===== src/rtl/agex_stage.sv =====
// -----------------------------------------------------------------------------
// agex_stage
//
// Address-generation / execute stage of the LC-3b pipeline. Captures the
// decode stage's AGEX-bound outputs into the AGEX latches, computes the memory
// address and the ALU/shift result, registers them into the MEM latches and
// returns the AGEX-stage hazard signals to decode and fetch.
//
// Ports:
//   clk, rst_n        pipeline clock, asynchronous active-low reset
//   ld_agex           load enable for the AGEX latches
//   mem_stall         MEM stage stalled; MEM latches hold
//   de_npc, de_ir     NPC / IR of the instruction leaving decode
//   agex_sr1/sr2      register operands
//   agex_drid_new     destination register ID
//   agex_cs[19:0]     control bits (agex_cs[k] = control-store bit k+3)
//   agex_cc           architectural NZP
//   agex_v            instruction valid (0 = bubble)
//   agex_drid_old     AGEX.DRID latch
//   v_agex_ld_reg/ld_cc/br_stall  hazard outputs, qualified by AGEX.V
//   mem_*             MEM pipeline latches
//
// Configuration:
//   AGEX_SHF_EN  defined   -> full SHF unit (LSHF / RSHFL / RSHFA by IR[3:0])
//                undefined -> SHF result is AGEX.SR1 unshifted
// -----------------------------------------------------------------------------
module agex_stage (
  input  logic        clk,
  input  logic        rst_n,
  input  logic        ld_agex,
  input  logic        mem_stall,
  input  logic [15:0] de_npc,
  input  logic [15:0] de_ir,
  input  logic [15:0] agex_sr1,
  input  logic [15:0] agex_sr2,
  input  logic [2:0]  agex_drid_new,
  input  logic [19:0] agex_cs,
  input  logic [2:0]  agex_cc,
  input  logic        agex_v,
  output logic [2:0]  agex_drid_old,
  output logic        v_agex_ld_reg,
  output logic        v_agex_ld_cc,
  output logic        v_agex_br_stall,
  output logic [15:0] mem_address,
  output logic [15:0] mem_alu_result,
  output logic [15:0] mem_npc,
  output logic [15:0] mem_ir,
  output logic [10:0] mem_cs,
  output logic [2:0]  mem_drid,
  output logic [2:0]  mem_cc,
  output logic        mem_v
);

  // ALUK encodings
  localparam logic [1:0] ALUK_ADD   = 2'b00;
  localparam logic [1:0] ALUK_AND   = 2'b01;
  localparam logic [1:0] ALUK_XOR   = 2'b10;
  localparam logic [1:0] ALUK_PASSB = 2'b11;

  // ---------------------------------------------------------------------------
  // AGEX latches
  // ---------------------------------------------------------------------------
  logic [15:0] agex_npc_q;
  logic [15:0] agex_ir_q;
  logic [15:0] agex_sr1_q;
  logic [15:0] agex_sr2_q;
  logic [2:0]  agex_drid_q;
  logic [19:0] agex_cs_q;
  logic [2:0]  agex_cc_q;
  logic        agex_v_q;

  // NOTE: sequential state uses non-blocking assignments so every latch samples
  // the pre-edge values of its sources regardless of block ordering.
  always_ff @(posedge clk or negedge rst_n) begin
    // NOTE: every pipeline latch is reset so that a flushed instruction can
    // never leave behind a stale valid bit or stale data on the outputs.
    if (!rst_n) begin
      agex_npc_q  <= '0;
      agex_ir_q   <= '0;
      agex_sr1_q  <= '0;
      agex_sr2_q  <= '0;
      agex_drid_q <= '0;
      agex_cs_q   <= '0;
      agex_cc_q   <= '0;
      agex_v_q    <= 1'b0;
    end else if (ld_agex) begin
      agex_npc_q  <= de_npc;
      agex_ir_q   <= de_ir;
      agex_sr1_q  <= agex_sr1;
      agex_sr2_q  <= agex_sr2;
      agex_drid_q <= agex_drid_new;
      agex_cs_q   <= agex_cs;
      agex_cc_q   <= agex_cc;
      // A decode dependency stall arrives with agex_v=0 and becomes a bubble.
      agex_v_q    <= agex_v;
    end
  end

  // ---------------------------------------------------------------------------
  // Control field decode
  // ---------------------------------------------------------------------------
  logic       addr1mux;
  logic [1:0] addr2mux;
  logic       lshf1;
  logic       addressmux;
  logic       sr2mux;
  logic [1:0] aluk;
  logic       resultmux;

  assign addr1mux   = agex_cs_q[0];
  assign addr2mux   = agex_cs_q[2:1];
  assign lshf1      = agex_cs_q[3];
  assign addressmux = agex_cs_q[4];
  assign sr2mux     = agex_cs_q[5];
  assign aluk       = agex_cs_q[7:6];
  assign resultmux  = agex_cs_q[8];

  // ---------------------------------------------------------------------------
  // Address generation
  // ---------------------------------------------------------------------------
  logic [15:0] addr1;
  logic [15:0] addr2;
  logic [15:0] addr2_shf;
  logic [15:0] address;

  assign addr1 = addr1mux ? agex_sr1_q : agex_npc_q;

  // NOTE: a combinational block assigns its output on every path (default
  // first) so no latch is inferred.
  always_comb begin
    addr2 = 16'h0000;
    case (addr2mux)
      2'b00: addr2 = 16'h0000;
      2'b01: addr2 = {{10{agex_ir_q[5]}},  agex_ir_q[5:0]};
      2'b10: addr2 = {{7{agex_ir_q[8]}},   agex_ir_q[8:0]};
      2'b11: addr2 = {{5{agex_ir_q[10]}},  agex_ir_q[10:0]};
      default: addr2 = 16'h0000;
    endcase
  end

  assign addr2_shf = lshf1 ? {addr2[14:0], 1'b0} : addr2;

  // ADDRESSMUX=0 forms the TRAP vector-table address.
  assign address = addressmux ? (addr1 + addr2_shf)
                              : {7'b0, agex_ir_q[7:0], 1'b0};

  // ---------------------------------------------------------------------------
  // ALU
  // ---------------------------------------------------------------------------
  logic [15:0] alu_b;
  logic [15:0] alu_result;

  assign alu_b = sr2mux ? {{11{agex_ir_q[4]}}, agex_ir_q[4:0]} : agex_sr2_q;

  always_comb begin
    alu_result = 16'h0000;
    case (aluk)
      ALUK_ADD:   alu_result = agex_sr1_q + alu_b;
      ALUK_AND:   alu_result = agex_sr1_q & alu_b;
      ALUK_XOR:   alu_result = agex_sr1_q ^ alu_b;
      ALUK_PASSB: alu_result = alu_b;
      default:    alu_result = 16'h0000;
    endcase
  end

  // ---------------------------------------------------------------------------
  // SHF unit
  // ---------------------------------------------------------------------------
  logic [15:0] shf_result;

`ifdef AGEX_SHF_EN
  always_comb begin
    shf_result = agex_sr1_q;
    if (!agex_ir_q[4]) begin
      shf_result = agex_sr1_q << agex_ir_q[3:0];
    end else if (!agex_ir_q[5]) begin
      shf_result = agex_sr1_q >> agex_ir_q[3:0];
    end else begin
      shf_result = 16'($signed(agex_sr1_q) >>> agex_ir_q[3:0]);
    end
  end
`else
  assign shf_result = agex_sr1_q;
`endif

  logic [15:0] exec_result;
  assign exec_result = resultmux ? alu_result : shf_result;

  // ---------------------------------------------------------------------------
  // MEM latches
  // ---------------------------------------------------------------------------
  always_ff @(posedge clk or negedge rst_n) begin
    if (!rst_n) begin
      mem_address    <= '0;
      mem_alu_result <= '0;
      mem_npc        <= '0;
      mem_ir         <= '0;
      mem_cs         <= '0;
      mem_drid       <= '0;
      mem_cc         <= '0;
      mem_v          <= 1'b0;
    end else if (!mem_stall) begin
      mem_address    <= address;
      mem_alu_result <= exec_result;
      mem_npc        <= agex_npc_q;
      mem_ir         <= agex_ir_q;
      mem_cs         <= agex_cs_q[19:9];
      mem_drid       <= agex_drid_q;
      mem_cc         <= agex_cc_q;
      mem_v          <= agex_v_q;
    end
  end

  // ---------------------------------------------------------------------------
  // Hazard outputs: a bubble never asserts any of them.
  // ---------------------------------------------------------------------------
  assign agex_drid_old   = agex_drid_q;
  assign v_agex_ld_reg   = agex_v_q & agex_cs_q[18];
  assign v_agex_ld_cc    = agex_v_q & agex_cs_q[19];
  assign v_agex_br_stall = agex_v_q & agex_cs_q[12];

endmodule


===== config.mk =====
export PLATFORM = ihp-sg13g2
export DESIGN_NAME = agex_stage
export DESIGN_NICKNAME = d
export VERILOG_FILES = /design/src/rtl/agex_stage.sv
export SDC_FILE = /design/constraint.sdc
export NUM_CORES = 1
export LEC_CHECK = 0
export ABC_AREA = 1
export BUFFER_PORTS_ARGS = -buffer_cell sg13g2_buf_2
export CAP_MARGIN = 25
export CORE_MARGIN = 20
export CORE_UTILIZATION = 40
export CTS_BUF_LIST = sg13g2_buf_16
export DETAILED_ROUTE_END_ITERATION = 16
export GPL_TIMING_DRIVEN = 0
export SLEW_MARGIN = 20
export SYNTH_ARGS = -nofsm -noshare
export SYNTH_HDL_FRONTEND = slang
export SYNTH_SLANG_ARGS = --single-unit

===== constraint.sdc =====
create_clock -name clk -period 5.45 [get_ports clk]
set_clock_uncertainty 0.05 [all_clocks]
set_input_delay 0.8175 -clock clk [delete_from_list [all_inputs] [get_ports clk]]
set_output_delay 0.8175 -clock clk [all_outputs]
set_load 0.005 [all_outputs]

==> results of run 1 <==
==> cells by family (layout without fill, tap and decap cells) <==
group           after synthesis  after routing  synth area share (%)
mux                          19             19                  2.12
compound gates              279            279                  16.0
xor+xnor                     17             17                  1.52
simple gates                405            405                  20.0
flops                       173            173                  52.1
buf+inv                     180            504                  8.25
==> power by group through the flow <==
stage	sequential [mW]	combinational [mW]	clock, mW
2_1_floorplan	1.93	0.317	0
3_3_place_gp	1.95	0.515	0
6_report	1.93	0.546	1.81
4_1_cts	1.93	0.549	1.82
5_1_grt	1.94	0.609	1.88
3_5_place_dp	1.94	0.545	0
==> state kept, by name (all words and copies together), names as in the netlist <==
name and count:
agex_cs_q 20, agex_ir_q 16, agex_npc_q 16, agex_sr1_q 16, agex_sr2_q 16, mem_address 16, mem_alu_result 16, mem_ir 16
mem_npc 16, mem_cs 11, agex_cc_q 3, agex_drid_old 3, mem_cc 3, mem_drid 3, agex_v_q 1, mem_v 1
==> per-stage QoR <==
step	instance area (sq um)	total power [mW]
after floorplan	16300	2.24
after global placement	17900	2.46
after detailed placement	18500	2.48
after CTS	20800	4.30
after global routing	20800	4.43
final	20800	4.28
==> routing by layer <==
layer   up-vias  part of all wire [%]  wire [um]
Metal4        2                   3.9       1670
Metal5        -                 0.070         30
Metal1     4260                     -          -
Metal2     3746                    49      21200
Metal3      234                    47      19900
==> worst max-delay path: stages, from the launching register on <==
cell and delay (ps):
sg13g2_dfrbpq_1 190, sg13g2_buf_8 90, sg13g2_nand2_2 100, sg13g2_inv_2 40, sg13g2_buf_1 150, sg13g2_a21oi_1 100, sg13g2_nand2_1 90, sg13g2_nand3_1 90
sg13g2_nand2_1 80, sg13g2_nand2_2 60, sg13g2_nand2_1 60, sg13g2_nand3_1 120, sg13g2_nand2_2 60, sg13g2_nand2_1 80, sg13g2_nand2_1 60, sg13g2_nand2_2 70
sg13g2_o21ai_1 150, sg13g2_nand3_1 130, sg13g2_nand2_1 100, sg13g2_nand2_2 50, sg13g2_nand2b_1 40, sg13g2_nand3_1 100, sg13g2_nand2_2 50, sg13g2_nand2_1 110
sg13g2_nand2_2 50
==> worst paths after layout <==
check / from / endpoint / slack, ps / cells after the start
min in group asynchronous: rst_n / mem_address[10] / 1060 / 3
max reg2reg: agex_cs_q[5] / mem_alu_result[14] / 3050 / 24
max in group asynchronous: rst_n / mem_address[15] / 3440 / 6
max: agex_cs_q[5] / mem_alu_result[14] / 3050 / 24
min reg2reg: mem_npc[13] / mem_npc[13] / 230 / 2
min: mem_npc[13] / mem_npc[13] / 230 / 2
==> placed cells by master, fill, tap and decap left out, drive strengths merged, types with 20 or more instances in the layout <==
cell type	n
nor2	55
o21ai	197
nor2b	20
inv	138
nand2b	25
a21oi	64
buf	366
nand3	37
nand2	257
dfrbpq	173
==> cell type report <==
cell class,count,area [sq um],area share (%)
Sequential cell,173,8480,40.7
Multi-Input combinational cell,720,6460,31.1
Timing Repair Buffer,262,2230,10.7
Clock buffer,49,2220,10.7
Inverter,125,711,3.42
Buffer,55,631,3.04
Clock inverter,13,70.8,0.340
==> results_tabular.tex, run 1 <==
\begin{tabular}{lr}
\hline
Metric & Value \\
\hline
\multicolumn{2}{l}{\textbf{Floorplan}} \\
\quad Tapcell count & 0 \\
\quad Die Height & 242 um \\
\quad Num rows & 52 \\
\quad I/O pin cnt & 183 \\
\quad Floorplan die width & 242 um \\
\quad Total die area & 0.0584 sq mm \\
\quad Area of the core region & 0.0395 sq mm \\
\quad Starting utilization of the core area & 41.2\% \\
\multicolumn{2}{l}{\textbf{Pwr}} \\
\quad Leakage Power & 1320 nW \\
\quad Proportion of power drawn by combinational gates & 12.8\% \\
\quad Switching share of power & 20.4\% \\
\quad Net load switching power & 0.873 mW \\
\quad Worst vdd ir & 2410 uV \\
\quad Cell internal power dissipation & 3.41 mW \\
\quad Clock group share of total power & 42.3\% \\
\quad Seq pwr share & 45.0\% \\
\quad Power Density & 206 mW/mm\^{}2 \\
\multicolumn{2}{l}{\textbf{STA}} \\
\quad Total negative slack for setup checks & 0 ps \\
\quad Final hold violation count & 0 \\
\quad Final period utilization & 44.0\% \\
\quad Final worst path period need & 2400 ps \\
\quad Fmax & 417 MHz \\
\quad Fin Hold WS & 231 ps \\
\quad Worst-case setup margin in the final layout & 3050 ps \\
\quad Slew at the pin with the worst max-slew slack & 310 ps \\
\quad Setup repair after global routing missed its margin & no \\
\quad Max-fanout violation count & 1 \\
\quad Number of endpoints failing setup at the final stage & 0 \\
\quad Max-slew violations & 0 \\
\quad Worst max-slew margin expressed relative to the limit & 87.6\% \\
\multicolumn{2}{l}{\textbf{Synthesis}} \\
\quad Portion of the post-synthesis area used by sequential elements & 52.1\% \\
\quad Top post-synthesis cells by area & sg13g2\_dfrbpq\_1 (52\%), sg13g2\_o21ai\_1 (11\%), sg13g2\_nand2\_1 (10\%) \\
\quad Top post-synthesis cells by count & sg13g2\_nand2\_1 (225), sg13g2\_o21ai\_1 (197), sg13g2\_dfrbpq\_1 (173) \\
\quad Distinct cell type count of the synthesized netlist & 30 \\
\quad Average footprint of a synthesized cell & 15.2 sq um \\
\quad Yosys top cell by area & sg13g2\_dfrbpq\_1 \\
\quad Share of the synthesized area in the top cell type & 52.1\% \\
\quad Post-Synthesis Net Count & 1,168 \\
\quad Synthesis Warnings & 1 \\
\quad Cell with the most instances after synthesis & sg13g2\_nand2\_1 \\
\quad Most used flip-flop cell after synthesis & sg13g2\_dfrbpq\_1 \\
\quad Number of cells produced by synthesis & 1,073 \\
\quad FF+latch count, synth & 173 \\
\quad Netlist Area Pre-Place & 0.0163 sq mm \\
\multicolumn{2}{l}{\textbf{Final layout}} \\
\quad Fillcell total & 2,272 \\
\quad Layout cell share with drive strength beyond 1 & 21.0\% \\
\quad Count of antenna diodes in the layout & 0 \\
\quad Area growth from synthesis to layout & 27.8\% \\
\quad Number of standard cells in the final layout excluding fillers & 1,397 \\
\quad Share of the core filled with cells & 52.6\% \\
\quad Final layout net count & 1,481 \\
\multicolumn{2}{l}{\textbf{CTS}} \\
\quad Number of buffers created by CTS & 49 \\
\quad Count of instances resized after the clock tree is built & 0 \\
\quad Clock H-tree levels & 5 \\
\quad Number of buffers between clock root and the deepest sink & 3 \\
\quad Clock tree from TritonCTS & done \\
\quad Reg clk slew, reported paths & 20 ps \\
\quad Clock sinks & 173 \\
\quad Total of hold buffers inserted after clock tree synthesis & 0 \\
\quad Cell at the root of the clock tree & sg13g2\_buf\_16 \\
\quad Number of post-CTS setup repair buffers & 0 \\
\quad Later-pin clock latency in the skew report & 300 ps \\
\multicolumn{2}{l}{\textbf{Run status}} \\
\quad Violations in the final reports & fanout limit \\
\quad Run status & complete, but fails checks \\
\multicolumn{2}{l}{\textbf{Route}} \\
\quad Wirelength per Cell & 30.6 um \\
\quad Router iterations before antenna repair & 4 \\
\quad Routed wire length & 42.8 mm \\
\quad DRC viols & 0 \\
\quad Ratio of routed vias to standard cells & 5.90 \\
\quad Vias after detailed routing & 8,242 \\
\quad Detailed Route Iter0 Violations & 475 \\
\quad Post-route antenna net violation count & 0 \\
\multicolumn{2}{l}{\textbf{Setup path}} \\
\quad Critical Path Source Type & flop \\
\quad Critical Path Sink Type & flop \\
\quad Worst endpoint required time & 5560 ps \\
\quad Largest fanout on the critical path & 8 \\
\quad Type of the worst setup path & flop to flop \\
\quad Arrival time worst endpoint & 2510 ps \\
\multicolumn{2}{l}{\textbf{Place}} \\
\quad Dpl hpwl & 34.7 mm \\
\quad Routability Congestion & 0.560 \\
\quad Placed Instances & 1,335 \\
\quad Setup Slack @ Placement & 3100 ps \\
\quad Port buffer count & 180 \\
\multicolumn{2}{l}{\textbf{Global route}} \\
\quad Metal3 usage in global routing & 16.3\% \\
\quad Pin count of the biggest net entering global routing & 17 \\
\quad Metal2 GRT Util & 23.0\% \\
\quad Number of global-route vias before repair & 8,599 \\
\quad Metal4 layer usage reported by global route & 0.165\% \\
\quad Total congestion overflow after global routing & 0 \\
\quad First-pass GRT wire length & 63.1 mm \\
\quad Number of antenna violations at the first check in global routing & 0 \\
\quad Overall fraction of global-route tracks in use & 9.69\% \\
\quad Most used routing layer in global routing & Metal2 \\
\multicolumn{2}{l}{\textbf{Hold path}} \\
\quad Kind of path behind the tightest hold check & flop to flop \\
\multicolumn{2}{l}{\textbf{Flow run}} \\
\quad Maximum capacitance violations & 0 \\
\hline
\end{tabular}
No activity file was read; power rests on OpenSTA's default activity.
==> inputs of run 2 (changes only) <==
==> constraint.sdc (replaced) <==
create_clock -name clk -period 2.1 [get_ports clk]
set_clock_uncertainty 0.05 [all_clocks]
set_input_delay 0.315 -clock clk [delete_from_list [all_inputs] [get_ports clk]]
set_output_delay 0.315 -clock clk [all_outputs]
set_load 0.005 [all_outputs]
==> run 2 against run 1 <==
The flow finishes with violations (fanout limit, setup timing); register-to-register slack got worse by 3200 ps; die area unchanged; sequential share of layout area decreased by 1.9 points; sequential power increased to 2.6 times the previous value; clock power increased to 2.6 times the previous value; global-route usage increased by 0.72 points; critical path type unchanged; largest cell class unchanged.
==> results_tabular.tex, run 2 (synthesized netlist as in run 1, its figures left out) <==
\begin{tabular}{lr}
\hline
Metric & Value \\
\hline
\multicolumn{2}{l}{\textbf{Flow run}} \\
\quad Maximum capacitance violations & 0 \\
\multicolumn{2}{l}{\textbf{Final layout}} \\
\quad Sequential cell area & 0.00848 sq mm \\
\quad Final layout net count & 1,600 \\
\quad Count of antenna diodes in the layout & 0 \\
\quad Fillcell total & 2,228 \\
\quad Number of standard cells in the final layout excluding fillers & 1,516 \\
\quad Flip-flop count of the largest register, all copies and words added & 20 \\
\quad Area occupied by multi-input gates & 0.00660 sq mm \\
\quad Layout cell share with drive strength beyond 1 & 22.6\% \\
\quad Register with the most flip-flops & agex\_cs\_q \\
\quad Share of the core filled with cells & 55.2\% \\
\quad Fin area & 0.0218 sq mm \\
\quad Most common cell after layout, fill and taps aside & sg13g2\_buf\_1 \\
\quad Area growth from synthesis to layout & 34.2\% \\
\quad Most frequent cells in the layout & sg13g2\_buf\_1 (234), sg13g2\_nand2\_1 (207), sg13g2\_o21ai\_1 (197) \\
\multicolumn{2}{l}{\textbf{Global route}} \\
\quad Pin count of the biggest net entering global routing & 17 \\
\quad Total congestion overflow after global routing & 0 \\
\quad Overall fraction of global-route tracks in use & 10.4\% \\
\quad Number of antenna violations at the first check in global routing & 0 \\
\quad Number of global-route vias before repair & 9,397 \\
\quad First-pass GRT wire length & 68.2 mm \\
\multicolumn{2}{l}{\textbf{Route}} \\
\quad Routed wire length & 45.6 mm \\
\quad Ratio of routed vias to standard cells & 5.87 \\
\quad Post-route antenna net violation count & 0 \\
\quad Vias after detailed routing & 8,905 \\
\quad Detailed Route Iter0 Violations & 507 \\
\quad Router iterations before antenna repair & 5 \\
\quad Wirelength per Cell & 30.1 um \\
\quad DRC viols & 0 \\
\multicolumn{2}{l}{\textbf{Pwr}} \\
\quad Leakage Power & 1260 nW \\
\quad Worst vdd ir & 6990 uV \\
\quad Power, Total & 11.4 mW \\
\quad Power Density & 520 mW/mm\^{}2 \\
\multicolumn{2}{l}{\textbf{STA}} \\
\quad Fmax & 442 MHz \\
\quad Setup repair after global routing missed its margin & yes \\
\quad Final period utilization & 108\% \\
\quad Final hold violation count & 0 \\
\quad Max-fanout violation count & 1 \\
\quad Fin Hold WS & 131 ps \\
\quad Number of endpoints failing setup at the final stage & 7 \\
\quad Final worst path period need & 2260 ps \\
\quad Max-slew violations & 0 \\
\quad Total negative slack for setup checks & -713 ps \\
\quad Worst-case setup margin in the final layout & -160 ps \\
\quad Worst max-slew margin expressed relative to the limit & 88.2\% \\
\quad Slew at the pin with the worst max-slew slack & 295 ps \\
\multicolumn{2}{l}{\textbf{Setup path}} \\
\quad Cell with the largest stage delay on the worst path & sg13g2\_dfrbpq\_2 \\
\quad Worst endpoint required time & 2230 ps \\
\quad Cell-by-cell listing of the critical path & buf\_2, nand2\_2, o21ai\_1, inv\_4, xnor2\_1, o21ai\_1, nand2\_2, nand2\_2, nand2\_2, nand2\_2, nand2\_2, nand2\_2, nand3\_1, nand2\_2, nand3\_1, nand2\_2, nand3\_1, nand2\_2, nand3\_1, nand2\_2, nand2\_2, nand2\_2, nand2\_2, nand2\_2 \\
\quad Number of cell instances on the worst register-to-register path & 24 \\
\quad Largest fanout on the critical path & 4 \\
\quad Type of the worst setup path & flop to flop \\
\quad Critical Path Sink Type & flop \\
\quad Most prevalent standard cell on the critical path & sg13g2\_nand2\_2 \\
\quad Arrival time worst endpoint & 2390 ps \\
\quad Delay of the slowest critical-path stage & 230 ps \\
\quad Critical Path Source Type & flop \\
\multicolumn{2}{l}{\textbf{CTS}} \\
\quad Total of hold buffers inserted after clock tree synthesis & 0 \\
\quad Number of buffers created by CTS & 49 \\
\quad Clock tree from TritonCTS & done \\
\quad Clock H-tree levels & 5 \\
\quad Later-pin clock latency in the skew report & 300 ps \\
\quad Number of buffers between clock root and the deepest sink & 3 \\
\quad Clock sinks & 173 \\
\quad Reg clk slew, reported paths & 20 ps \\
\quad Cell at the root of the clock tree & sg13g2\_buf\_16 \\
\multicolumn{2}{l}{\textbf{Floorplan}} \\
\quad Area of the core region & 0.0395 sq mm \\
\quad I/O pin cnt & 183 \\
\quad Tapcell count & 0 \\
\quad Total die area & 0.0584 sq mm \\
\quad Starting utilization of the core area & 41.2\% \\
\quad Floorplan die width & 242 um \\
\quad Die Height & 242 um \\
\quad Num rows & 52 \\
\multicolumn{2}{l}{\textbf{Run status}} \\
\quad Violations in the final reports & fanout limit, setup timing \\
\quad Run status & complete, but fails checks \\
\multicolumn{2}{l}{\textbf{Place}} \\
\quad Port buffer count & 180 \\
\quad Cell area after placement & 0.0185 sq mm \\
\quad Routability Congestion & 0.560 \\
\quad Setup Slack @ Placement & -237 ps \\
\quad Placed Instances & 1,335 \\
\quad Dpl hpwl & 34.7 mm \\
\multicolumn{2}{l}{\textbf{Hold path}} \\
\quad Hold-critical path depth & 3 \\
\quad Kind of path behind the tightest hold check & input pin to flop \\
\hline
\end{tabular}
[run 2: cell types whose count changed in the layout (fill, tap and decap cells not counted), moves of 9 or more]
cell / previous run / this run
sg13g2_buf_2: 181 / 190
sg13g2_nand2_2: 32 / 50
sg13g2_a21oi_2: 3 / 13
sg13g2_a21oi_1: 61 / 51
sg13g2_buf_1: 124 / 234
sg13g2_nand2_1: 225 / 207
[run 2: what timing repair did]
item	4_1_cts	5_1_grt
gates cloned	0	0
setup buffers	166	28
gates resized for setup	31	30
pin swaps	17	25
endpoints found under the setup margin	8	23
[run 2: path summary, 6_finish.rpt]
kind | slack, ps | end | from
setup reg to reg | -160 | mem_address[15] | agex_cs_q[0]
hold / removal | 130 | agex_cs_q[1] | agex_cs[1]
setup / recovery | -160 | mem_address[15] | agex_cs_q[0]
hold reg to reg | 230 | mem_npc[13] | mem_npc[13]
min in group asynchronous | 550 | mem_address[10] | rst_n
max in group asynchronous | 580 | mem_address[15] | rst_n
[run 2: metal layers]
| layer | routed length [um] | global-route usage (%) |
|---|---|---|
| Metal2 | 22300 | 25.0 |
| Metal3 | 20700 | 16.9 |
| Metal4 | 2490 | 0.644 |
| Metal5 | 71 | 0 |
[run 2: worst max-delay path: cells and delay by family (launching register included)]
| kind | cells | cell delay (ps) |
|---|---|---|
| AOI/OAI and AO/OA | 2 | 290 |
| xor gates and xnor gates | 1 | 130 |
| and+or+nand+nor | 19 | 1270 |
| buffers and inverters | 2 | 180 |
| DFF | 1 | 230 |
[run 2: final cells by class]
class | instances | area share (%)
Buffer | 52 | 2.61
Multi-Input combinational cell | 720 | 30.2
Clock buffer | 49 | 10.2
Clock inverter | 13 | 0.324
Timing Repair Buffer | 384 | 14.5
Inverter | 125 | 3.31
Sequential cell | 173 | 38.8
[run 2: power breakdown]
group          switching, mW  total (mW)  internal (mW)
clock                   1.30        4.70           3.40
combinational          0.945        1.65          0.706
sequential             0.137        5.01           4.87
==> inputs of run 3 (changes only) <==
--- a/config.mk
+++ b/config.mk
@@ -5,12 +5,11 @@
 export SDC_FILE = /design/constraint.sdc
 export NUM_CORES = 1
 export LEC_CHECK = 0
-export ABC_AREA = 1
 export BUFFER_PORTS_ARGS = -buffer_cell sg13g2_buf_2
 export CAP_MARGIN = 25
 export CORE_MARGIN = 20
 export CORE_UTILIZATION = 40
-export CTS_BUF_LIST = sg13g2_buf_16
+export CTS_BUF_LIST = sg13g2_buf_8
 export DETAILED_ROUTE_END_ITERATION = 16
 export GPL_TIMING_DRIVEN = 0
 export SLEW_MARGIN = 20
==> run 3 against run 2 <==
The run still ends with fanout limit, setup timing unresolved; worst setup slack got worse by 22 ps; count of clock-buffer cells in the layout did not move; synthesized cell count fell by 14%; routed wire length fell by 5.0%; largest cell class unchanged; critical endpoint is now mem_alu_result[13]; power fell by 14%; register-to-register slack got worse by 20 ps.
==> results_tabular.tex, run 3 <==
\begin{tabular}{lr}
\hline
Metric & Value \\
\hline
\multicolumn{2}{l}{\textbf{Run status}} \\
\quad Run status & complete, but fails checks \\
\quad Violations in the final reports & fanout limit, setup timing \\
\multicolumn{2}{l}{\textbf{Floorplan}} \\
\quad Starting utilization of the core area & 41.2\% \\
\quad Floorplan die width & 246 um \\
\quad Area of the core region & 0.0412 sq mm \\
\quad Tapcell count & 0 \\
\quad Die Height & 246 um \\
\quad Total die area & 0.0604 sq mm \\
\quad Num rows & 53 \\
\quad I/O pin cnt & 183 \\
\multicolumn{2}{l}{\textbf{CTS}} \\
\quad Clock tree from TritonCTS & done \\
\quad Total of hold buffers inserted after clock tree synthesis & 0 \\
\quad Clock H-tree levels & 5 \\
\quad Later-pin clock latency in the skew report & 310 ps \\
\quad Number of buffers created by CTS & 49 \\
\quad Cell at the root of the clock tree & sg13g2\_buf\_8 \\
\quad Clock sinks & 173 \\
\quad Reg clk slew, reported paths & 30 ps \\
\quad Number of buffers between clock root and the deepest sink & 3 \\
\multicolumn{2}{l}{\textbf{Setup path}} \\
\quad Worst endpoint required time & 2240 ps \\
\quad Type of the worst setup path & flop to flop \\
\quad Largest fanout on the critical path & 6 \\
\quad Critical Path Sink Type & flop \\
\quad Critical Path Source Type & flop \\
\quad Arrival time worst endpoint & 2420 ps \\
\multicolumn{2}{l}{\textbf{Synthesis}} \\
\quad Average footprint of a synthesized cell & 18.4 sq um \\
\quad FF+latch count, synth & 173 \\
\quad Post-Synthesis Net Count & 1,017 \\
\quad Distinct cell type count of the synthesized netlist & 30 \\
\quad Number of cells produced by synthesis & 922 \\
\quad Cell with the most instances after synthesis & sg13g2\_mux2\_1 \\
\quad Yosys top cell by area & sg13g2\_dfrbpq\_1 \\
\quad Share of the synthesized area in the top cell type & 50.0\% \\
\quad Most used flip-flop cell after synthesis & sg13g2\_dfrbpq\_1 \\
\quad Top post-synthesis cells by area & sg13g2\_dfrbpq\_1 (50\%), sg13g2\_mux2\_1 (20\%), sg13g2\_o21ai\_1 (4.4\%) \\
\quad Synthesis Warnings & 1 \\
\quad Netlist Area Pre-Place & 0.0170 sq mm \\
\quad Portion of the post-synthesis area used by sequential elements & 50.0\% \\
\quad Top post-synthesis cells by count & sg13g2\_mux2\_1 (187), sg13g2\_dfrbpq\_1 (173), sg13g2\_nand2\_1 (84) \\
\multicolumn{2}{l}{\textbf{Final layout}} \\
\quad Count of antenna diodes in the layout & 0 \\
\quad Most common cell after layout, fill and taps aside & sg13g2\_buf\_2 \\
\quad Layout cell share with drive strength beyond 1 & 22.5\% \\
\quad Fillcell total & 2,326 \\
\quad Final layout net count & 1,384 \\
\quad Register with the most flip-flops & agex\_cs\_q \\
\quad Most frequent cells in the layout & sg13g2\_buf\_2 (198), sg13g2\_buf\_1 (187), sg13g2\_mux2\_1 (183) \\
\quad Flip-flop count of the largest register, all copies and words added & 20 \\
\quad Fin area & 0.0211 sq mm \\
\quad Area growth from synthesis to layout & 24.7\% \\
\multicolumn{2}{l}{\textbf{Pwr}} \\
\quad Cell internal power dissipation & 7.68 mW \\
\quad Clock group share of total power & 27.8\% \\
\quad Worst vdd ir & 15,600 uV \\
\quad Net load switching power & 2.13 mW \\
\quad Power Density & 464 mW/mm\^{}2 \\
\quad Leakage Power & 1390 nW \\
\quad Power, Total & 9.82 mW \\
\quad Seq pwr share & 52.4\% \\
\quad Switching share of power & 21.7\% \\
\quad Proportion of power drawn by combinational gates & 19.9\% \\
\multicolumn{2}{l}{\textbf{STA}} \\
\quad Fmax & 438 MHz \\
\quad Final period utilization & 109\% \\
\quad Max-fanout violation count & 1 \\
\quad Max-slew violations & 0 \\
\quad Number of endpoints failing setup at the final stage & 3 \\
\quad Final worst path period need & 2280 ps \\
\quad Worst max-slew margin expressed relative to the limit & 79.6\% \\
\quad Slew at the pin with the worst max-slew slack & 512 ps \\
\quad Setup repair after global routing missed its margin & yes \\
\quad Worst-case setup margin in the final layout & -182 ps \\
\quad Final hold violation count & 0 \\
\multicolumn{2}{l}{\textbf{Route}} \\
\quad Routed wl Metal3 & 19.4 mm \\
\quad Post-route antenna net violation count & 0 \\
\quad Ratio of routed vias to standard cells & 6.15 \\
\quad Vias after detailed routing & 7,992 \\
\quad Wirelength per Cell & 33.3 um \\
\quad Wire length on Metal2 & 22.2 mm \\
\quad Detailed Route Iter0 Violations & 491 \\
\quad DRC viols & 0 \\
\quad Router iterations before antenna repair & 5 \\
\quad Wire length on Metal4 & 1.63 mm \\
\quad Routed wire length & 43.3 mm \\
\multicolumn{2}{l}{\textbf{Place}} \\
\quad Cell area after placement & 0.0191 sq mm \\
\quad Routability Congestion & 0.549 \\
\quad Setup Slack @ Placement & -532 ps \\
\quad Dpl hpwl & 33.6 mm \\
\quad Port buffer count & 180 \\
\multicolumn{2}{l}{\textbf{Global route}} \\
\quad Total congestion overflow after global routing & 0 \\
\quad First-pass GRT wire length & 62.5 mm \\
\quad Pin count of the biggest net entering global routing & 17 \\
\quad Overall fraction of global-route tracks in use & 9.24\% \\
\quad Number of antenna violations at the first check in global routing & 0 \\
\quad Number of global-route vias before repair & 8,248 \\
\multicolumn{2}{l}{\textbf{Flow run}} \\
\quad Maximum capacitance violations & 0 \\
\multicolumn{2}{l}{\textbf{Hold path}} \\
\quad Kind of path behind the tightest hold check & input pin to flop \\
\hline
\end{tabular}
[run 3: metal layers]
layer / vias to the layer above / track usage [%]
Metal1: 4097 / -
Metal5: - / 0
Metal3: 248 / 14.9
Metal4: 2 / 0.129
Metal2: 3645 / 22.7
[run 3: layout make-up]
class	count	area, sq um	area share, %
buffer	76	706	3.34
clock buffer	49	1160	5.47
clock inverter	13	70.8	0.335
inverter	31	169	0.798
multi-input combinational	634	7700	36.4
sequential	173	8480	40.1
timing repair buffer	324	2850	13.5
[run 3: path summary, 6_finish.rpt]
kind                                  from                 end  slack [ps]  cells past startpoint
max                           agex_cs_q[5]  mem_alu_result[13]        -180                     14
min                               de_ir[9]        agex_ir_q[9]         130                      3
max reg2reg                   agex_cs_q[5]  mem_alu_result[13]        -180                     14
min reg2reg                mem_address[14]     mem_address[14]         240                      2
max in group asynchronous            rst_n      agex_sr2_q[12]         700                      6
min in group asynchronous            rst_n          mem_npc[0]         380                      2
[run 3: cells by family (layout without fill, tap and decap cells)]
family                    count (synthesis)  in the layout  synth area share, %
xor gates and xnor gates                 21             21                 1.80
muxes                                   189            189                 20.3
DFF                                     173            173                 50.0
and+or+nand+nor                         236            236                 11.8
AOI/OAI and AO/OA                       188            188                 11.0
buffers and inverters                   115            493                 5.16
[run 3: power by group through the flow]
stage / clock network [mW] / logic [mW] / registers, mW
6_report: 2.72 / 1.95 / 5.14
5_1_grt: 2.91 / 2.13 / 5.18
4_1_cts: 2.78 / 1.88 / 5.14
3_5_place_dp: 0 / 1.78 / 5.17
3_3_place_gp: 0 / 1.70 / 5.19
2_1_floorplan: 0 / 1.09 / 5.13
[run 3: critical path, stage by stage (launching register included)]
cell             delay, ps
sg13g2_dfrbpq_2        200
sg13g2_buf_16           80
sg13g2_buf_16           70
sg13g2_mux2_2          160
sg13g2_a22oi_1         100
sg13g2_o21ai_1         170
sg13g2_nand3_1         140
sg13g2_a21o_1          140
sg13g2_a221oi_1        200
sg13g2_o21ai_1         130
sg13g2_o21ai_1         220
sg13g2_buf_2           150
sg13g2_nand2b_1         70
sg13g2_nand3_1         140
sg13g2_mux2_1          140
[run 3: timing repair]
action                                  4_1_cts  5_1_grt
setup buffers                                41       36
resized for setup                            35       24
pin swaps                                    22       29
cloned                                        0        0
endpoints found under the setup margin       17       15
[run 3: per-stage QoR]
step / util (%) / TNS [ps] / hold slack [ps] / std cells
detailed placement: 46.5 / -4090 / 232 / 1178
floorplan: - / 0 / 220 / 922
CTS: 50.5 / -220 / 102 / 1275
global placement: 45.2 / -109470 / 226 / 1102
finish: 51.3 / -444 / 127 / 1300
global route: 51.3 / -1220 / 96.7 / 1300
